**src/rtl/wb_queue_if.sv**
```systemverilog
// Writeback queue bus: ALU/load writeback requests, register-bank write and read ports,
// and queue status. The pipeline side uses master; the queue itself uses slave.
interface wb_queue_if;
  logic        AluValid;
  logic [4:0]  AluReg;
  logic [63:0] AluData;
  logic        MemValid;
  logic [4:0]  MemReg;
  logic [63:0] MemData;
  logic        Stall;
  logic        w;
  logic [4:0]  c;
  logic [63:0] DataC;
  logic [4:0]  a;
  logic [4:0]  b;
  logic [63:0] RegDataA;
  logic [63:0] RegDataB;
  logic [63:0] DataA;
  logic [63:0] DataB;
  logic [2:0]  Count;
  logic        Full;
  logic        Empty;

  modport master (
    output AluValid, AluReg, AluData, MemValid, MemReg, MemData,
    output a, b, RegDataA, RegDataB,
    input  Stall, w, c, DataC, DataA, DataB, Count, Full, Empty
  );

  modport slave (
    input  AluValid, AluReg, AluData, MemValid, MemReg, MemData,
    input  a, b, RegDataA, RegDataB,
    output Stall, w, c, DataC, DataA, DataB, Count, Full, Empty
  );
endinterface

```
**src/rtl/wb_queue.sv**
```systemverilog
// 4-entry writeback queue between ALU/load results and the register bank, draining one
// entry per cycle and forwarding queued (not yet written) results to register reads.
module wb_queue (
  input  logic       Clk,
  input  logic       Reset,
  wb_queue_if.slave  bus
);

  logic [4:0]  qreg  [4];
  logic [63:0] qdata [4];
  logic [1:0]  head, tail;
  logic [2:0]  cnt;

  logic        alu_req, mem_req;
  logic [1:0]  nreq, nenq;
  logic [2:0]  nfree;
  logic        empty, pop, accept;
  logic [1:0]  alu_slot;

  assign alu_req = bus.AluValid && (bus.AluReg != 5'd31);
  assign mem_req = bus.MemValid && (bus.MemReg != 5'd31);
  assign nreq    = {1'b0, alu_req} + {1'b0, mem_req};

  assign empty = (cnt == 3'd0);
  assign pop   = !empty;

  // A pop in the same cycle frees a slot, so a full queue still takes one new entry.
  assign nfree = 3'd4 - cnt + {2'b00, pop};

  assign bus.Stall = !Reset && ({1'b0, nreq} > nfree);
  assign accept    = !Reset && !bus.Stall;
  assign nenq      = accept ? nreq : 2'd0;
  // Mem is older than Alu when both arrive together.
  assign alu_slot  = tail + {1'b0, mem_req};

  always_ff @(posedge Clk) begin
    if (Reset) begin
      head <= '0;
      tail <= '0;
      cnt  <= '0;
    end else begin
      if (pop) head <= head + 2'd1;
      tail <= tail + nenq;
      cnt  <= cnt + {1'b0, nenq} - {2'b00, pop};
    end
  end

  always_ff @(posedge Clk) begin
    if (accept && mem_req) begin
      qreg[tail]  <= bus.MemReg;
      qdata[tail] <= bus.MemData;
    end
    if (accept && alu_req) begin
      qreg[alu_slot]  <= bus.AluReg;
      qdata[alu_slot] <= bus.AluData;
    end
  end

  assign bus.w     = pop;
  assign bus.c     = pop ? qreg[head]  : '0;
  assign bus.DataC = pop ? qdata[head] : '0;
  assign bus.Count = cnt;
  assign bus.Full  = (cnt == 3'd4);
  assign bus.Empty = empty;

  // Walk oldest to youngest so the youngest matching entry wins.
  function automatic logic [63:0] fwd(input logic [4:0] addr, input logic [63:0] raw);
    logic [63:0] res;
    logic [1:0]  idx;
    res = raw;
    for (int unsigned i = 0; i < 4; i++) begin
      idx = head + 2'(i);
      if ((3'(i) < cnt) && (qreg[idx] == addr)) res = qdata[idx];
    end
    if (addr == 5'd31) res = '0;
    return res;
  endfunction

  assign bus.DataA = fwd(bus.a, bus.RegDataA);
  assign bus.DataB = fwd(bus.b, bus.RegDataB);

endmodule

```
**src/flat_wrapper.sv**
```systemverilog
// flat-port wrapper written by rule: the top's interface ports become plain ports
module wb_queue_flat 
  (Clk, Reset, bus_AluValid, bus_AluReg, bus_AluData, bus_MemValid, bus_MemReg, bus_MemData, bus_a, bus_b, bus_RegDataA, bus_RegDataB, bus_Stall, bus_w, bus_c, bus_DataC, bus_DataA, bus_DataB, bus_Count, bus_Full, bus_Empty);
  wb_queue_if bus_i ();
  input  logic Clk;
  input  logic Reset;
  input wire logic [$bits(bus_i.AluValid)-1:0] bus_AluValid;
  input wire logic [$bits(bus_i.AluReg)-1:0] bus_AluReg;
  input wire logic [$bits(bus_i.AluData)-1:0] bus_AluData;
  input wire logic [$bits(bus_i.MemValid)-1:0] bus_MemValid;
  input wire logic [$bits(bus_i.MemReg)-1:0] bus_MemReg;
  input wire logic [$bits(bus_i.MemData)-1:0] bus_MemData;
  input wire logic [$bits(bus_i.a)-1:0] bus_a;
  input wire logic [$bits(bus_i.b)-1:0] bus_b;
  input wire logic [$bits(bus_i.RegDataA)-1:0] bus_RegDataA;
  input wire logic [$bits(bus_i.RegDataB)-1:0] bus_RegDataB;
  output wire logic [$bits(bus_i.Stall)-1:0] bus_Stall;
  output wire logic [$bits(bus_i.w)-1:0] bus_w;
  output wire logic [$bits(bus_i.c)-1:0] bus_c;
  output wire logic [$bits(bus_i.DataC)-1:0] bus_DataC;
  output wire logic [$bits(bus_i.DataA)-1:0] bus_DataA;
  output wire logic [$bits(bus_i.DataB)-1:0] bus_DataB;
  output wire logic [$bits(bus_i.Count)-1:0] bus_Count;
  output wire logic [$bits(bus_i.Full)-1:0] bus_Full;
  output wire logic [$bits(bus_i.Empty)-1:0] bus_Empty;
  assign bus_i.AluValid = bus_AluValid;
  assign bus_i.AluReg = bus_AluReg;
  assign bus_i.AluData = bus_AluData;
  assign bus_i.MemValid = bus_MemValid;
  assign bus_i.MemReg = bus_MemReg;
  assign bus_i.MemData = bus_MemData;
  assign bus_i.a = bus_a;
  assign bus_i.b = bus_b;
  assign bus_i.RegDataA = bus_RegDataA;
  assign bus_i.RegDataB = bus_RegDataB;
  assign bus_Stall = bus_i.Stall;
  assign bus_w = bus_i.w;
  assign bus_c = bus_i.c;
  assign bus_DataC = bus_i.DataC;
  assign bus_DataA = bus_i.DataA;
  assign bus_DataB = bus_i.DataB;
  assign bus_Count = bus_i.Count;
  assign bus_Full = bus_i.Full;
  assign bus_Empty = bus_i.Empty;
  wb_queue u_core (.Clk(Clk), .Reset(Reset), .bus(bus_i));
endmodule
```
**config.mk**
```make
export PLATFORM = asap7
export DESIGN_NAME = wb_queue_flat
export DESIGN_NICKNAME = d
export VERILOG_FILES = /design/src/rtl/wb_queue_if.sv /design/src/rtl/wb_queue.sv /design/src/flat_wrapper.sv
export SDC_FILE = /design/constraint.sdc
export NUM_CORES = 1
export LEC_CHECK = 0
export CORE_MARGIN = 1
export CORE_UTILIZATION = 50
export CORNER = BC
export DETAILED_ROUTE_END_ITERATION = 10
export DONT_BUFFER_PORTS = 1
export PLACE_DENSITY_LB_ADDON = 0.15
export SKIP_CTS_REPAIR_TIMING = 1
export SYNTH_ARGS = -nofsm -noshare
export SYNTH_HDL_FRONTEND = slang
export SYNTH_SLANG_ARGS = --single-unit
export TNS_END_PERCENT = 50
```
**constraint.sdc**
```tcl
# times in ps, capacitances in fF
create_clock -name Clk -period 810 [get_ports Clk]
set_input_delay 162 -clock Clk [delete_from_list [all_inputs] [get_ports Clk]]
set_output_delay 162 -clock Clk [all_outputs]
set_load 0.5 [all_outputs]
```
==> results.toml, run 1 <==
[yosys]
yosys_most_used_dff = "DFFHQNx1"
synthArstFlopShare_pct = 0
ys_seq_area_share_pct = 19.4
yosysMostFrequentCell = "NAND2x1"
synth_area_leaders = "DFFHQNx1, OA211x2, NAND2x1"
synth_top_cell_by_area = "DFFHQNx1"
ys_types = 41
yosys_register_bits = 285
syn-mean-instance-area_um2 = 0.111
synth_top_area_share_pct = 19.4
synth_cells = 3839
syn_area_um2 = 428
netlist_top_cells_count = "NAND2x1, AO21x1, OA211x2, BUFx2, DFFHQNx1"
yosys_warnings = 1
synth.net_count = 4119

[detailed_routing]
top_layer = "M7"
wl_m2_um = 4700
drtIter0Drc = 1380
vias = 39200
drc_errors = 0
routedWlPerCell_um = 4.11
routed-wl-m4_um = 2760
viasPerCell = 10.4
ant_nets = 0
routed_wl_um = 15500
first_pass_iters = 7
dr_wl_m3_um = 7080

[grt]
grt_pass1_wl_um = 21400
grt_max_degree = 155
globalRoute.totalOverflow = 0
grt_util_all_layers_pct = 18.0
grt_pass1_vias = 33800

[critical_path]
cp.required_ps = 648
worstPathArrival_ps = 633
crit_end = "bus_DataB[8]"
r2r_start = "u_core.bus.Count[2]"
cp-start-kind = "flip-flop"
reg2reg_slack_ps = 396
crit_path_max_incr_delay_ps = 92
regToRegEndpoint = "u_core.qdata[1][53]"
crit_path_cell_trace = "BUFx6f, BUFx6f, BUFx16f, OA211x2, AO21x1, OR4x1, OA21x2, AO21x1, AO32x1"
cpMaxStageDelayCell = "DFFHQNx3"
critPathMaxFanout = 105
path_class = "reg -> out"
worstSetupEndpointType = "primary output"
reg2regPathDepth = 8

[clock_tree]
ctsLongestPathBuffers = 3
cts_root_buffer = "BUFx8"
clock_latency_ps = 72
numClockSinks = 285
cts_tree = "done"
clkTransAtPathRegs_ps = 13
cts_buffers = 19
htreeDepth = 1

[power]
powerDensity_nw_per_um2 = 8660
ir_worst_vdd_mv = 3.35
p_clk_share_pct = 12.8
p_int_mw = 2.14
power_frac_comb_pct = 55.5
p_leak_nw = 267
swShare_pct = 40.9
p_switching_mw = 1.48
seq_power_share_pct = 31.8
power.total_mw = 3.63

[sta]
timing.final.crit_period_ps = 795
skew_ps = 9.08
min_period_over_period_pct = 98.1
max_slew_margin_pct = -10.8
tightest_slew_ps = 355
fmax_mhz = 1260
rsz0062_at_grt = "no"
final_max_slew_viol_count = 37
hold_viol = 0
setup-violations-final = 0
tns_ps = 0

[outcome]
failed_checks = "max-slew violations"
status = "finished, violations left"

[worst_hold_path]
hold_path.class = "reg -> reg"

[die]
num_io_pins = 484
die_x_um = 31.2
rows = 108
die_height_um = 31.2
die-area_um2 = 976
core_um2 = 852
start_util_pct = 50.2

[placement]
routabilityCongestion = 0.608
placed_area_um2 = 410
dp_hpwl_um = 9810
port_buffers = 0

[cells_and_area]
n_fill_cell = 4464
fin_nets = 3773
fin_util_pct = 49.2
drive_gt1_share_pct = 34.2
final_area_um2 = 419
num_antenna_cells = 0
syn2layout_area_growth_pct = -2.05

[run]
max-cap-violations = 0
-- state kept, by name, summed over array words and instances, names as in the netlist, named ones only --
signal and count:
u_core.tail 2, u_core.bus.Count 3, u_core.qreg 20, u_core.qdata 256
u_core.head 2
-- area by class of cell --
| type | count | area, um2 | area share (%) |
|---|---|---|---|
| Clock buffer | 28 | 7.17 | 1.71 |
| Clock inverter | 5 | 0.394 | 0.0940 |
| Inverter | 243 | 10.7 | 2.56 |
| Multi-Input combinational cell | 2893 | 303 | 72.3 |
| Sequential cell | 285 | 83.2 | 19.9 |
| Tap cell | 271 | 7.90 | 1.89 |
| Timing Repair Buffer | 51 | 6.62 | 1.58 |
-- metal layers --
metal	GRT usage (%)	up-vias
M1	-	13300
M2	37.3	20900
M3	35.9	4278
M4	9.00	696
M5	6.16	6
M6	0	2
M7	0.0400	-
-- logic make-up after synthesis --
family                     after synthesis  share of synthesized area, %
AOI/OAI and AO/OA                     1627                          44.0
and+or+nand+nor                       1234                          25.4
buffers and inverters                  661                          9.94
DFF                                    285                          19.4
xor gates and xnor gates                31                          1.17
adders and majority gates                1                        0.0307
-- layout by cell type (no fill, tap or decap), types with 10 or more instances in the layout --
master,instances
AND2x2,220
AO21x1,424
AO221x1,125
AO22x1,73
AO31x2,61
AO32x1,199
AOI21x1,10
BUFx16f,19
BUFx3,25
BUFx6f,22
DFFHQNx1,281
INVx1,239
NAND2x1,474
NOR2x1,278
OA211x2,408
OA21x2,233
OA22x2,62
OAI21x1,16
OR2x2,66
OR3x1,159
XNOR2x2,26
-- worst max-delay path, delay by kind of cell (launching register included) --
kind                   cells  cell delay [ps]
buffers and inverters      3              141
flip-flops                 1               92
AND/OR/NAND/NOR            1               26
AO/OA/AOI/OAI              5              128
-- power groups by stage --
stage	logic (mW)	registers, mW	clock network [mW]
finish	2.01	1.15	0.463
global route	2.06	1.16	0.476
CTS	1.97	1.15	0.462
detailed placement	1.96	1.17	0
global placement	1.93	1.16	0
floorplan	1.77	1.12	0
-- worst min path at each step --
stage | start | endpoint | slack (ps) | cells past startpoint
2_1_floorplan | u_core.qdata[1][8] | u_core.qdata[1][8] | 49 | 2
3_3_place_gp | u_core.qdata[3][48] | u_core.qdata[3][48] | 50 | 2
3_5_place_dp | u_core.qdata[3][56] | u_core.qdata[3][56] | 51 | 2
4_1_cts | u_core.qdata[3][56] | u_core.qdata[3][56] | 51 | 2
5_1_grt | u_core.qdata[3][16] | u_core.qdata[3][16] | 53 | 2
6_report | u_core.qdata[3][48] | u_core.qdata[3][48] | 51 | 2
-- through the flow --
stage	worst slack, ps	hold slack (ps)	instances
finish	15.2	51.5	3776
global route	12.3	53.2	3776
CTS	45.8	51.2	3773
detailed placement	123	50.5	3740
global placement	126	50.1	3739
floorplan	276	48.7	3839
Power figures use the tool's default switching activity.
==> run 2: changes to the inputs <==
--- a/config.mk
+++ b/config.mk
@@ -5,11 +5,11 @@
 export SDC_FILE = /design/constraint.sdc
 export NUM_CORES = 1
 export LEC_CHECK = 0
+export BUFFER_PORTS_ARGS = -buffer_cell BUFx2_ASAP7_75t_R
 export CORE_MARGIN = 1
 export CORE_UTILIZATION = 50
 export CORNER = BC
 export DETAILED_ROUTE_END_ITERATION = 10
-export DONT_BUFFER_PORTS = 1
 export PLACE_DENSITY_LB_ADDON = 0.15
 export SKIP_CTS_REPAIR_TIMING = 1
 export SYNTH_ARGS = -nofsm -noshare
==> run 2 against run 1 <==
Against the previous run:
- fmax up 7.9%
- non-clock buffer count grew 497
- total power increased by 1.5%
- clock-buffer cell count shrank 1
- register-to-register slack worse by 11 ps
- combinational power is 4% higher
- the run still ends with max-slew violations unresolved
- core utilization rose by 4.2 points
- critical path type unchanged
==> results.toml, run 2 (synthesis gave the netlist of run 1 again) <==
[detailed_routing]
drc_errors = 0
routedWlPerCell_um = 3.59
first_pass_iters = 5
routed_wl_um = 15300
vias = 40900
drtIter0Drc = 1300
ant_nets = 0
viasPerCell = 9.58

[sta]
hold_viol = 0
skew_ps = 8.01
tightest_slew_ps = 383
setup-violations-final = 0
tns_ps = 0
fmax_mhz = 1360
final_max_slew_viol_count = 120
rsz0062_at_grt = "no"
timing.final.crit_period_ps = 737
min_period_over_period_pct = 91.0
max_slew_margin_pct = -19.7

[cells_and_area]
most-common-layout-cells = "BUFx2, NAND2x1, AO21x1"
n_fill_cell = 4883
fin_nets = 4270
drive_gt1_share_pct = 42.2
fin_util_pct = 53.3
largest_register = "u_core.qdata"
final_common_cell = "BUFx2"
largest_reg_flops = 256
num_antenna_cells = 0
syn2layout_area_growth_pct = 6.26

[power]
power.total_mw = 3.68
p_switching_mw = 1.50
seq_power_share_pct = 31.3
p_int_mw = 2.18
p_clk_share_pct = 11.8
powerDensity_nw_per_um2 = 8100
p_leak_nw = 289
ir_worst_vdd_mv = 2.77
power_frac_comb_pct = 56.8
swShare_pct = 40.8

[critical_path]
r2r_start = "u_core.bus.Count[2]"
worstSetupEndpointType = "primary output"
cp-start-kind = "flip-flop"
crit_path_max_incr_delay_ps = 82
cp_num_buf_inv = 2
cpLargestDelayFamily = "compound AO/OA/AOI/OAI gates"
crit_path_cell_trace = "INVx3, OA211x2, OR3x1, AO221x1, OR4x2, OA211x2, AO221x1, AO32x1, BUFx2"
critPathLaunch = "u_core.head[1]"
cpMaxStageDelayCell = "OR4x2"
path_class = "reg -> out"
critPathMaxFanout = 64
worstPathArrival_ps = 575
cp.required_ps = 648

[die]
die-area_um2 = 976
core_um2 = 852
num_io_pins = 484
die_height_um = 31.2
die_x_um = 31.2
rows = 108
start_util_pct = 50.2

[grt]
grt_max_degree = 128
m4_usage_pct = 6.48
grt_util_all_layers_pct = 17.9
grt_pass1_vias = 34700
grt_pass1_wl_um = 21500
globalRoute.totalOverflow = 0
grt_use_m2_pct = 41.0
grt_use_m3_pct = 35.1
grt_busiest_layer = "M2"

[clock_tree]
numClockSinks = 285
htreeDepth = 1
clock_latency_ps = 71
cts_tree = "done"
clkTransAtPathRegs_ps = 13
cts_root_buffer = "BUFx8"
ctsLongestPathBuffers = 3
cts_buffers = 19

[placement]
port_buffers = 483
routabilityCongestion = 0.607
dp_hpwl_um = 9700

[outcome]
failed_checks = "max-slew violations"
status = "finished, violations left"

[worst_hold_path]
worstHoldStart = "u_core.qdata[3][56]"
hold_path.class = "reg -> reg"

[run]
max-cap-violations = 0
==> run 2: worst register-to-register path: stages, from the launching register on <==
cell	delay, ps
DFFHQNx1	53
INVx1	32
NAND2x1	25
OA21x2	60
BUFx3	53
AND3x1	36
NOR2x2	58
BUFx3	56
AO21x1	45
==> run 2: layout make-up <==
cell class                 instances  area [um2]  share of cell area [%]
multi-input combinational       2893         303                    66.6
tap                              271        7.90                    1.74
timing repair buffer             548        42.6                    9.38
inverter                         243        10.7                    2.36
sequential                       285        83.2                    18.3
clock buffer                      27        6.46                    1.42
clock inverter                     5       0.860                   0.189
==> run 2: power groups by stage <==
stage,sequential (mW),combinational (mW),clock [mW]
floorplan,1.12,1.77,0
global placement,1.17,2.03,0
detailed placement,1.17,2.05,0
CTS,1.15,2.05,0.435
global route,1.17,2.16,0.450
finish,1.15,2.09,0.436
==> run 2: per-stage QoR <==
step	hold WS, ps	instances	instance area [um2]	setup slack, ps
detailed placement	50.7	4239	447	155
finish	51.5	4272	454	73.1
CTS	51.1	4271	454	91.4
global placement	50.5	4238	447	158
global route	53.0	4272	454	66.4
floorplan	48.7	3839	428	276
==> run 2: final timing paths <==
path	endpoint	slack, ps	depth (start not counted)
max	bus_DataA[24]	73	9
min	u_core.qdata[3][56]	52	2
max reg2reg	u_core.qdata[1][26]	385	8
min reg2reg	u_core.qdata[3][56]	52	2
==> run 2: per-layer routing <==
metal	routed length, um	vias up
M3	7020	4113
M4	2500	582
M7	0	-
M6	21	0
M5	740	11
M1	-	14300
M2	5040	22000
==> run 3: changes to the inputs <==
--- a/config.mk
+++ b/config.mk
@@ -6,6 +6,7 @@
 export NUM_CORES = 1
 export LEC_CHECK = 0
 export BUFFER_PORTS_ARGS = -buffer_cell BUFx2_ASAP7_75t_R
+export CORE_ASPECT_RATIO = 1.25
 export CORE_MARGIN = 1
 export CORE_UTILIZATION = 50
 export CORNER = BC
==> constraint.sdc (replaced) <==
# times in ps, capacitances in fF
create_clock -name Clk -period 920 [get_ports Clk]
set_input_delay 184 -clock Clk [delete_from_list [all_inputs] [get_ports Clk]]
set_output_delay 184 -clock Clk [all_outputs]
set_load 0.5 [all_outputs]
==> run 3 against run 2 <==
Against the previous run:
- the flow still finishes with violations (max-slew violations)
- global-route usage rose by 0.17 points
- routed wire length rose by 1.8%
- total power fell by 12%
- sequential cell count did not move
- setup slack improved by 62 ps
- critical endpoint is now bus_DataA[27]
- clock skew fell by 1.4 ps
- first-iteration DRC count fell by 6.1%
- sequential share of layout area rose by 0.054 points
- final cell count rose by 0.19%
- critical path depth rose by 1
==> results.toml, run 3 (synthesis gave the netlist of run 1 again) <==
[critical_path]
cp_num_buf_inv = 2
cpMaxStageDelayCell = "DFFHQNx3"
critPathLaunch = "u_core.head[0]"
critPathMaxFanout = 64
crit_path_cell_trace = "BUFx3, NAND2x1, OA211x2, OR3x1, AO221x1, OR4x2, OA211x2, AO221x1, AO32x1, BUFx2"
worstSetupEndpointType = "primary output"
cp.required_ps = 736
cp-start-kind = "flip-flop"
crit_path_max_incr_delay_ps = 89
path_class = "reg -> out"
cpLargestDelayFamily = "compound AO/OA/AOI/OAI gates"
worstPathArrival_ps = 601
r2r_start = "u_core.bus.Count[2]"

[clock_tree]
cts_buffers = 17
ctsLongestPathBuffers = 3
clock_latency_ps = 70
cts_tree = "done"
clkTransAtPathRegs_ps = 14
cts_root_buffer = "BUFx8"
numClockSinks = 285
htreeDepth = 1

[die]
num_io_pins = 484
die-area_um2 = 977
die_x_um = 28.2
core_um2 = 845
rows = 120
die_height_um = 34.7
start_util_pct = 50.6

[worst_hold_path]
worstHoldStart = "u_core.qdata[3][61]"
hold_path.class = "reg -> reg"

[detailed_routing]
first_pass_iters = 5
vias = 40500
routed_wl_um = 15600
drc_errors = 0
viasPerCell = 9.47
drtIter0Drc = 1221
ant_nets = 0
routedWlPerCell_um = 3.65

[grt]
grt_util_all_layers_pct = 18.1
globalRoute.totalOverflow = 0
grt_max_degree = 132
grt_pass1_wl_um = 21600
grt_pass1_vias = 34400

[sta]
hold_viol = 0
tightest_slew_ps = 337
timing.final.crit_period_ps = 785
fmax_mhz = 1270
skew_ps = 6.65
rsz0062_at_grt = "no"
min_period_over_period_pct = 85.3
tns_ps = 0
final_max_slew_viol_count = 25
max_slew_margin_pct = -5.24
hold_slack_ps = 51.2
setup-violations-final = 0

[cells_and_area]
fin_util_pct = 53.6
most-common-layout-cells = "BUFx2, NAND2x1, AO21x1"
final_common_cell = "BUFx2"
largest_reg_flops = 256
num_antenna_cells = 0
final_area_um2 = 453
largest_register = "u_core.qdata"
fin_nets = 4251
drive_gt1_share_pct = 41.9
syn2layout_area_growth_pct = 5.95

[placement]
port_buffers = 483
placed_area_um2 = 446
dp_hpwl_um = 10100
routabilityCongestion = 0.609

[power]
powerDensity_nw_per_um2 = 7150
ir_worst_vdd_mv = 2.47
p_leak_nw = 287

[outcome]
status = "finished, violations left"
failed_checks = "max-slew violations"

[run]
max-cap-violations = 0
## run 3: cell types whose count changed in the layout (fill, tap and decap cells not counted), sizes merged
cell	change
CKINVDC	-2
BUF	-21
INV	+1
## run 3: path summary, 6_finish.rpt
check,to,slack (ps),depth (start not counted)
max,bus_DataA[27],135,10
min,u_core.qdata[3][61],51,2
max reg2reg,u_core.qdata[0][42],434,8
min reg2reg,u_core.qdata[3][61],51,2
## run 3: final cells by class
class	count	area, um2
multi-input cells	2893	303
inverters	243	10.7
fillers	5053	392
clock buffers	23	6.18
repair buffers	531	41.2
well taps	301	8.78
flip-flops and latches	285	83.2
clock inverters	4	0.423
## run 3: stage by stage
stage,instances,total power [mW],worst slack (ps)
2_1_floorplan,3839,2.55,342
3_3_place_gp,4250,2.83,237
3_5_place_dp,4252,2.84,235
4_1_cts,4279,3.21,157
5_1_grt,4280,3.32,130
6_report,4280,3.24,135
## run 3: report_power, final
part / switching (mW) / internal, mW / leakage (nW) / total (mW)
clock network: 0.185 / 0.192 / 6.45 / 0.377
logic: 0.914 / 0.933 / 236 / 1.85
registers: 0.226 / 0.788 / 44.2 / 1.01
total: 1.33 / 1.91 / 287 / 3.24
## run 3: worst register-to-register path, stage delays in order (launching register included)
cell and delay (ps):
DFFHQNx1 53, INVx1 35, NAND2x1 15, OA21x2 61, BUFx3 64, INVx1 51, NOR3x2 101, OR3x1 90
OA21x2 14
## run 3: routing by layer
metal  wire length, um  share of wire, %  up-vias  track usage, %
M5                 980               6.3        8            6.93
M4                2290                15      588            6.30
M7                   2             0.013        -               0
M2                4940                32    21900            38.1
M1                   -                 -    14200               -
M6                   2             0.013        2               0
M3                7380                47     3830            37.0
